<file path="src/rtl/con_mem_loader_pkg.sv">
// Shared types and constants for the console memory loader.
// Holds the FSM state encoding, the full-word strobe and the header range check.
package con_mem_loader_pkg;

    typedef enum logic [2:0] {
        StIdle  = 3'd0,
        StLen0  = 3'd1,
        StLen1  = 3'd2,
        StData  = 3'd3,
        StWrite = 3'd4,
        StDone  = 3'd5
    } con_state_e;

    localparam logic [3:0]  CON_WE_ALL = 4'hF;
    localparam int unsigned CON_ADDR_W = 10;

    // True when a session of len words starting at base stays inside a 2**addr_w word memory.
    function automatic logic hdr_fits(input logic [15:0] len, input int unsigned base,
                                      input int unsigned addr_w);
        logic [32:0] end_addr;
        logic [32:0] depth;
        end_addr = 33'(base) + 33'(len);
        depth    = 33'(1) << addr_w;
        return end_addr <= depth;
    endfunction

endpackage

</file>
<file path="src/rtl/con_word_packer.sv">
// Assembles four accepted bytes into a little-endian 32-bit word.
// word_full flags the accept that completes the current word.
module con_word_packer (
    input  logic        CLK,
    input  logic        nrst,
    input  logic        clear,
    input  logic        accept,
    input  logic [7:0]  data,
    output logic [31:0] word,
    output logic        word_full
);

    logic [1:0]  byte_cnt_q;
    logic [31:0] word_q;

    always_ff @(posedge CLK) begin
        if (!nrst) begin
            byte_cnt_q <= 2'd0;
            word_q     <= 32'h0;
        end else if (clear) begin
            byte_cnt_q <= 2'd0;
        end else if (accept) begin
            word_q[{byte_cnt_q, 3'b000} +: 8] <= data;
            byte_cnt_q                        <= byte_cnt_q + 2'd1;
        end
    end

    assign word      = word_q;
    assign word_full = accept && (byte_cnt_q == 2'd3);

endmodule

</file>
<file path="src/rtl/con_mem_loader.sv">
// Loads a length-prefixed little-endian word stream into core memory via the console port,
// holding the core in reset until the final word has been written.
module con_mem_loader
    import con_mem_loader_pkg::*;
#(
    parameter int unsigned ADDR_W    = CON_ADDR_W,
    parameter int unsigned BASE_ADDR = 0
) (
    input  logic              CLK,
    input  logic              nrst,
    input  logic              start,
    input  logic [7:0]        s_data,
    input  logic              s_valid,
    output logic              s_ready,
    output logic [3:0]        con_write,
    output logic [ADDR_W-1:0] con_addr,
    output logic [31:0]       con_in,
    output logic              core_nrst,
    output logic              busy,
    output logic              done,
    output logic              err
);

    con_state_e        state_q;
    logic [15:0]       len_q;
    logic [15:0]       word_idx_q;
    logic [3:0]        con_write_q;
    logic [ADDR_W-1:0] con_addr_q;
    logic              core_nrst_q;
    logic              busy_q;
    logic              done_q;
    logic              err_q;

    logic        xfer;
    logic [15:0] len_full;
    logic        hdr_ok;
    logic        last_word;
    logic        pk_clear;
    logic        pk_accept;
    logic [31:0] pk_word;
    logic        pk_full;

    assign s_ready   = (state_q == StLen0) || (state_q == StLen1) || (state_q == StData);
    assign xfer      = s_valid && s_ready;
    assign len_full  = {s_data, len_q[7:0]};
    assign hdr_ok    = hdr_fits(len_full, BASE_ADDR, ADDR_W);
    assign last_word = (word_idx_q == (len_q - 16'd1));

    always_comb begin
        pk_accept = (state_q == StData) && xfer;
        pk_clear  = 1'b0;
        if ((state_q == StLen1) && xfer && (len_full != 16'd0) && hdr_ok) begin
            pk_clear = 1'b1;
        end
        if ((state_q == StWrite) && !last_word) begin
            pk_clear = 1'b1;
        end
    end

    con_word_packer u_packer (
        .CLK       (CLK),
        .nrst      (nrst),
        .clear     (pk_clear),
        .accept    (pk_accept),
        .data      (s_data),
        .word      (pk_word),
        .word_full (pk_full)
    );

    always_ff @(posedge CLK) begin
        if (!nrst) begin
            state_q     <= StIdle;
            len_q       <= 16'd0;
            word_idx_q  <= 16'd0;
            con_write_q <= 4'h0;
            con_addr_q  <= '0;
            core_nrst_q <= 1'b0;
            busy_q      <= 1'b0;
            done_q      <= 1'b0;
            err_q       <= 1'b0;
        end else begin
            unique case (state_q)
                StIdle: begin
                    if (start) begin
                        done_q  <= 1'b0;
                        err_q   <= 1'b0;
                        busy_q  <= 1'b1;
                        state_q <= StLen0;
                    end
                end
                StLen0: begin
                    if (xfer) begin
                        len_q[7:0] <= s_data;
                        state_q    <= StLen1;
                    end
                end
                StLen1: begin
                    if (xfer) begin
                        len_q[15:8] <= s_data;
                        if (len_full == 16'd0) begin
                            done_q      <= 1'b1;
                            busy_q      <= 1'b0;
                            core_nrst_q <= 1'b1;
                            state_q     <= StDone;
                        end else if (!hdr_ok) begin
                            err_q   <= 1'b1;
                            busy_q  <= 1'b0;
                            state_q <= StIdle;
                        end else begin
                            word_idx_q <= 16'd0;
                            state_q    <= StData;
                        end
                    end
                end
                StData: begin
                    if (pk_full) begin
                        con_write_q <= CON_WE_ALL;
                        con_addr_q  <= ADDR_W'(BASE_ADDR + 32'(word_idx_q));
                        state_q     <= StWrite;
                    end
                end
                StWrite: begin
                    con_write_q <= 4'h0;
                    if (last_word) begin
                        done_q      <= 1'b1;
                        busy_q      <= 1'b0;
                        core_nrst_q <= 1'b1;
                        state_q     <= StDone;
                    end else begin
                        word_idx_q <= word_idx_q + 16'd1;
                        state_q    <= StData;
                    end
                end
                StDone: begin
                    // Restarting pulls the core back into reset before the new image arrives.
                    if (start) begin
                        core_nrst_q <= 1'b0;
                        done_q      <= 1'b0;
                        err_q       <= 1'b0;
                        busy_q      <= 1'b1;
                        state_q     <= StLen0;
                    end
                end
                default: begin
                    state_q <= StIdle;
                end
            endcase
        end
    end

    assign con_write = con_write_q;
    assign con_addr  = con_addr_q;
    assign con_in    = pk_word;
    assign core_nrst = core_nrst_q;
    assign busy      = busy_q;
    assign done      = done_q;
    assign err       = err_q;

endmodule

</file>
<file path="config.mk">
export PLATFORM = ihp-sg13g2
export DESIGN_NAME = con_mem_loader
export DESIGN_NICKNAME = d
export VERILOG_FILES = /design/src/rtl/con_mem_loader_pkg.sv /design/src/rtl/con_word_packer.sv /design/src/rtl/con_mem_loader.sv
export SDC_FILE = /design/constraint.sdc
export NUM_CORES = 1
export LEC_CHECK = 0
export BUFFER_PORTS_ARGS = -buffer_cell sg13g2_buf_2
export CORE_ASPECT_RATIO = 1.5
export CORE_MARGIN = 20
export CORE_UTILIZATION = 40
export DETAILED_ROUTE_END_ITERATION = 7
export SLEW_MARGIN = 10
export SYNTH_ARGS = -nofsm -noshare
export SYNTH_HDL_FRONTEND = slang
export SYNTH_SLANG_ARGS = --single-unit
</file>
<file path="constraint.sdc">
create_clock -name CLK -period 3.1 [get_ports CLK]
set_clock_uncertainty 0.2 [all_clocks]
set_input_delay 0.155 -clock CLK [delete_from_list [all_inputs] [get_ports CLK]]
set_output_delay 0.155 -clock CLK [all_outputs]
set_load 0.02 [all_outputs]
</file>
Yosys cells after proc, flatten, opt, wreduce, memory -nomap -nowiden
Index checks and enable logic that the tools add are counted.
- word-level logic and storage cells: 105
- output and inout bits: 51
- bits in registers: 87
- input port bits: 12
- reductions and logical operators: 31
- eq/ne operators: 19
- add/subtract/negate cells: 4
- multiplexer cells: 34
- shifts and indexed selects: 2
- order comparisons: 1
- bitwise operators: 2
- operators with widths (kind ; number):
    16-bit 2-to-1 mux ; 4
    32-bit bitwise mux ; 1
    16-bit one-hot mux with 2 select lines ; 1
    8-bit by 7-bit variable shift with 32-bit output (first input constant) ; 1
    8-bit by 7-bit variable part select with 32-bit output ; 1
    5-bit AND reduction ; 5
    3-bit 2-to-1 mux ; 6
    2-bit != test (second input constant) ; 9
    16-bit by 1-bit adder with 16-bit output (second input constant) ; 1
    16-bit == test ; 1
    16-bit by 11-bit less-or-equal comparator with 1-bit output (second input constant) ; 1
    16-bit logical NOT ; 1
    16-bit nonzero test ; 1
    16-bit by 1-bit subtractor with 16-bit output (second input constant) ; 1
    3-bit one-hot mux with 5 select lines ; 1
    1-bit 2-to-1 mux ; 14
    2-bit AND reduction ; 5
    1-bit one-hot mux with 3 select lines ; 3
    4-bit one-hot mux with 2 select lines ; 1
    1-bit logical AND ; 7
    5-bit negator with 7-bit output ; 1
    3-bit by 2-bit == test with 1-bit output (second input constant) ; 2
    3-bit == test (second input constant) ; 2
    2-bit nonzero test ; 3
    15 further kinds ; 20

Depth between registers and ports, before layout
- depth in word-level cells: 11
- depth in mapped cells: 12
- gate-level depth less buffers: 8

Hierarchy
From an unflattened synthesis, not the netlist that was laid out.
- cells, all modules: 525
- area total of the unflattened synthesis: 8594.7 sq um
- modules (own cells, without submodules) (module ; seq. area each (sq um) ; area each (sq um) ; cells each ; instances):
    con_mem_loader ; 2449.4 ; 5767.8 ; 396 ; 1
    con_word_packer ; 1665.6 ; 2826.8 ; 129 ; 1

Worst setup path before layout
Ideal clock, no wire load.
- kind: flip-flop to flip-flop
- from: register len_q[0]
- to: register word_idx_q[15]
- cell stages (with the launch flop): 13
- path slack: 1308 ps
- arrival: 1464 ps
- data required time: 2772 ps
- clock period less this slack: 1792 ps
- setup time: 128 ps
- buffers on the path: 4
- path through: dfrbpq_1 -> buf_4 -> or4_1 -> buf_2 -> nor3_1 -> xnor2_1 -> nand4_1 -> nor4_2 -> a21o_1 -> buf_4 -> buf_8 -> o21ai_1 -> o21ai_1
- cells in the longest elaborated chain, start to end: 4
- elaborated cells between the ends (all ways): 8
- classes of those cells: 1 x add/sub; 1 x order compare; 4 x eq/ne; 2 x reduce/logical
- RTL lines (element ; line ; RTL):
    from (decl) ; con_mem_loader.sv:25 ; logic [15:0] len_q;
    from (signal assigned) ; con_mem_loader.sv:93 ; len_q[7:0] <= s_data;
    16-bit by 1-bit subtractor with 16-bit output ; con_mem_loader.sv:47 ; assign last_word = (word_idx_q == (len_q - 16'd1));
    16-bit == test ; con_mem_loader.sv:47 ;
    2-bit != test (no line) ; - ;
    5-bit AND reduction (no line) (*) ; - ;
    to (signal assigned) ; con_mem_loader.sv:130 ; word_idx_q <= word_idx_q + 16'd1;
    to (decl) ; con_mem_loader.sv:26 ; logic [15:0] word_idx_q;
Mark *: on every way between the ends. The rest lies on a longest branch, timed or not.
A chain may end at the register's enable or synchronous reset.

Final worst setup path
- from: register len_q[1]
- to: register state_q[2]
- cells in the longest elaborated chain, start to end: 4
- elaborated cells between the ends (all ways): 7
- classes of those cells: 1 x add/sub; 1 x eq/ne; 4 x mux; 1 x reduce/logical
- RTL lines (element ; line ; RTL):
    16-bit by 1-bit subtractor with 16-bit output / 16-bit logical NOT (equally long branches) ; con_mem_loader.sv:47, con_mem_loader.sv:100 ;
    16-bit == test / 3-bit 2-to-1 mux (equally long branches) ; con_mem_loader.sv:47, con_mem_loader.sv:100 ;
    3-bit 2-to-1 mux (on tied branches) ; con_mem_loader.sv:124, con_mem_loader.sv:98 ;
    3-bit one-hot mux with 5 select lines (*) ; con_mem_loader.sv:82 ; unique case (state_q)
    to (signal assigned) ; con_mem_loader.sv:88 ; state_q <= StLen0;
    to (signal assigned) ; con_mem_loader.sv:128 ; state_q <= StDone;
    to (signal assigned) ; con_mem_loader.sv:131 ; state_q <= StData;
    to (decl) ; con_mem_loader.sv:24 ; con_state_e state_q;
Mark *: on every way between the ends. The rest lies on a longest branch, timed or not. The select of a mux whose other input is x is not followed.

==> flow_metrics.env <==
export IMPL_status="finished with violations"
export IMPL_failed_checks="max-fanout violations"
export IMPL_syn_to_final_growth_pct=21.5
export IMPL_syn_inst=530
export IMPL_endpoint_kind="register"
export IMPL_nets=698
export IMPL_numCtsBuffers=17
export IMPL_holdWs_ns=0.0258
export IMPL_layout_common_cells="84 x dfrbpq_1, 84 x tiehi, 62 x a21oi_1, 62 x buf_2, 58 x nand2_1"
export IMPL_track_usage=0.0685
export IMPL_synth_warning_count=1
export IMPL_grt_pass1_vias=3976
export IMPL_place_ws_ns=0.874
export IMPL_wl_mm=17.5
export IMPL_total_leakage_power_uw=0.691
export IMPL_diodes=0
export IMPL_drt_first_pass_iters=5
export IMPL_gp_routability_congestion=0.534
export IMPL_min_delay_path_depth=5
export IMPL_n_fill_cell=1217
export IMPL_grt_ovfl_total=0
export IMPL_die_w_um=159
export IMPL_wl_metal3_mm=6.90
export IMPL_hold_path_class="input pin to register"
export IMPL_std_cell_rows=46
export IMPL_synth_seq_cells=84
export IMPL_clk_pin_slew_worst_paths_ns=0.03
export IMPL_wl_metal2_mm=10.1
export IMPL_seq_area_frac_synth=0.481
export IMPL_ant_nets=0
export IMPL_max_slew_worst_pin_slew_ns=0.753
export IMPL_cts_htree_levels=4
export IMPL_wl_per_cell_um=25.1
export IMPL_hold_viol=0
export IMPL_worstPathRequired_ns=3.08
export IMPL_clock_path_buffers=2
export IMPL_cp_data_arrival_time_ns=2.31
export IMPL_synthDistinctLibCells=38
export IMPL_place_hpwl_mm=13.3
export IMPL_cts_repair_resized=0
export IMPL_cts_tree="built"
export IMPL_netlist_area_mm2=0.00856
export IMPL_num_tap_cells=0
export IMPL_setup_ws_ns=0.767
export IMPL_clock_fmax_mhz=429
export IMPL_worstSetupPathType="register to register"
export IMPL_ir_drop_uv=4600
export IMPL_cts_sinks=84
export IMPL_core_area_mm2=0.0207
export IMPL_timing_final_crit_share=0.753
export IMPL_antenna_found_initial=0
export IMPL_ios=63
export IMPL_design_area_mm2=0.0104
export IMPL_rsz0062_at_grt="no"
export IMPL_drive_gt1_frac=0.134
export IMPL_maxCapViolCount=0
export IMPL_start_util=0.414
export IMPL_port_buffers=62
export IMPL_drv_slew=0
export IMPL_fin_crit_ns=2.33
export IMPL_synthFlopType="dfrbpq_1"
export IMPL_reg2reg_depth=9
export IMPL_drv_fanout=1
export IMPL_setup_violations=0
export IMPL_vias=4007
export IMPL_start_kind="register"
export IMPL_maxSlewHeadroom=0.700
export IMPL_grt_first_pass_wirelength_mm=26.6
export IMPL_metal4_length_um=467
export IMPL_cp_max_fo=8
export IMPL_syn_area_per_cell_um2=16.2
export IMPL_drt_iter0_markers=184
export IMPL_postPlaceCellArea_mm2=0.00942
export IMPL_die_area_mm2=0.0349
export IMPL_clockRootBuffer="buf_8"
export IMPL_power_density_mw_per_mm2=312
export IMPL_post_route_drc_count=0
export IMPL_viasPerCell=5.76
export IMPL_die_y_um=219
export IMPL_worstSkewPairLatency_ns=0.30
export IMPL_tns_ns=0
export IMPL_grt_max_degree=17
==> cells by family (layout without fill, tap and decap cells) <==
logic type,Yosys count,in the layout,synth area share
AOI/OAI and AO/OA,112,112,0.127
xor gates and xnor gates,25,25,0.0424
buffers and inverters,67,150,0.0735
DFF,84,84,0.481
muxes,17,17,0.0362
other,1,84,0.000848
and+or+nand+nor,224,224,0.240
==> per-stage QoR <==
| step | power, uW | std cells | util |
|---|---|---|---|
| after floorplan | 1990 | 613 | - |
| after global placement | 2080 | 657 | 0.455 |
| after detailed placement | 2090 | 657 | 0.455 |
| after CTS | 3250 | 696 | 0.502 |
| after global routing | 3360 | 696 | 0.502 |
| final | 3240 | 696 | 0.502 |
==> repair_timing <==
action | in CTS | in global routing
hold buffers | 10 | 0
setup buffers | 0 | 0
hold endpoints to repair | 49 | 0
==> registers in the layout, summed over array words and instances, names as in the netlist <==
| name | flops |
|---|---|
| core_nrst | 1 |
| word_idx_q | 16 |
| err | 1 |
| state_q | 3 |
| con_addr | 10 |
| u_packer.word | 32 |
| busy | 1 |
| len_q | 16 |
| u_packer.byte_cnt_q | 2 |
| done | 1 |
| con_write | 1 |
==> synth_stat cells, types with 3 or more instances <==
cell type / instances / area [um^2]
a221oi_1: 4 / 58.1
and2_1: 24 / 218
buf_8: 7 / 165
nand3_1: 20 / 181
nand4_1: 9 / 98.0
nor4_2: 5 / 109
nor2_1: 34 / 247
a22oi_1: 4 / 43.4
a21oi_1: 62 / 562
nor3_1: 8 / 72.6
o21ai_1: 32 / 290
nor2b_1: 10 / 90.7
xnor2_1: 15 / 218
buf_4: 7 / 102
or4_1: 3 / 43.5
mux2_1: 16 / 290
xor2_1: 10 / 145
a21o_1: 9 / 114
buf_2: 5 / 45.4
dfrbpq_1: 84 / 4120
nand3b_1: 7 / 88.9
nand2_1: 58 / 421
nor4_1: 5 / 54.4
inv_1: 17 / 92.5
nand2b_1: 27 / 245
buf_1: 31 / 225
==> report_power, final <==
group	internal [uW]	switching, uW	total [uW]
Clock	783	361	1150
Combinational	206	292	498
Sequential	1560	40.5	1600
Total	2540	693	3240
==> metal layers <==
layer   track usage  part of all wire  vias to the layer above
Metal4      0.00366             0.027                        0
Metal1            -                 -                     2086
Metal2        0.186              0.58                     1842
Metal3       0.0954              0.39                       79
Metal5            0                 0                        -
==> worst max-delay path, cell delays in order (launching register included) <==
cell	delay, ns
dfrbpq_1	0.24
or4_1	0.33
nor3_1	0.14
xnor2_1	0.14
nand4_1	0.17
nor4_2	0.18
and2_1	0.23
a221oi_1	0.14
nor2_1	0.08
dlygate4sd3_1	0.38
==> cell type report <==
type,instances,area (um^2),area share
Sequential cell,84,4120,0.396
Inverter,17,92.5,0.00890
Tie cell,84,610,0.0586
Timing Repair Buffer,104,958,0.0921
Clock inverter,12,65.3,0.00628
Multi-Input combinational cell,378,3810,0.366
Clock buffer,17,749,0.0721
==> final timing paths <==
check | endpoint | slack, ns | from
worst min-delay path | state_q[0]$_SDFFE_PN0P_ | 0.03 | start
worst max register to register | state_q[2]$_SDFFE_PN0P_ | 0.77 | len_q[1]$_SDFFE_PN0P_
worst min register to register | u_packer.word[6]$_SDFFE_PN0P_ | 0.11 | u_packer.word[6]$_SDFFE_PN0P_
worst max-delay path | state_q[2]$_SDFFE_PN0P_ | 0.77 | len_q[1]$_SDFFE_PN0P_
Note: power is estimated with default switching activity, not from simulation.
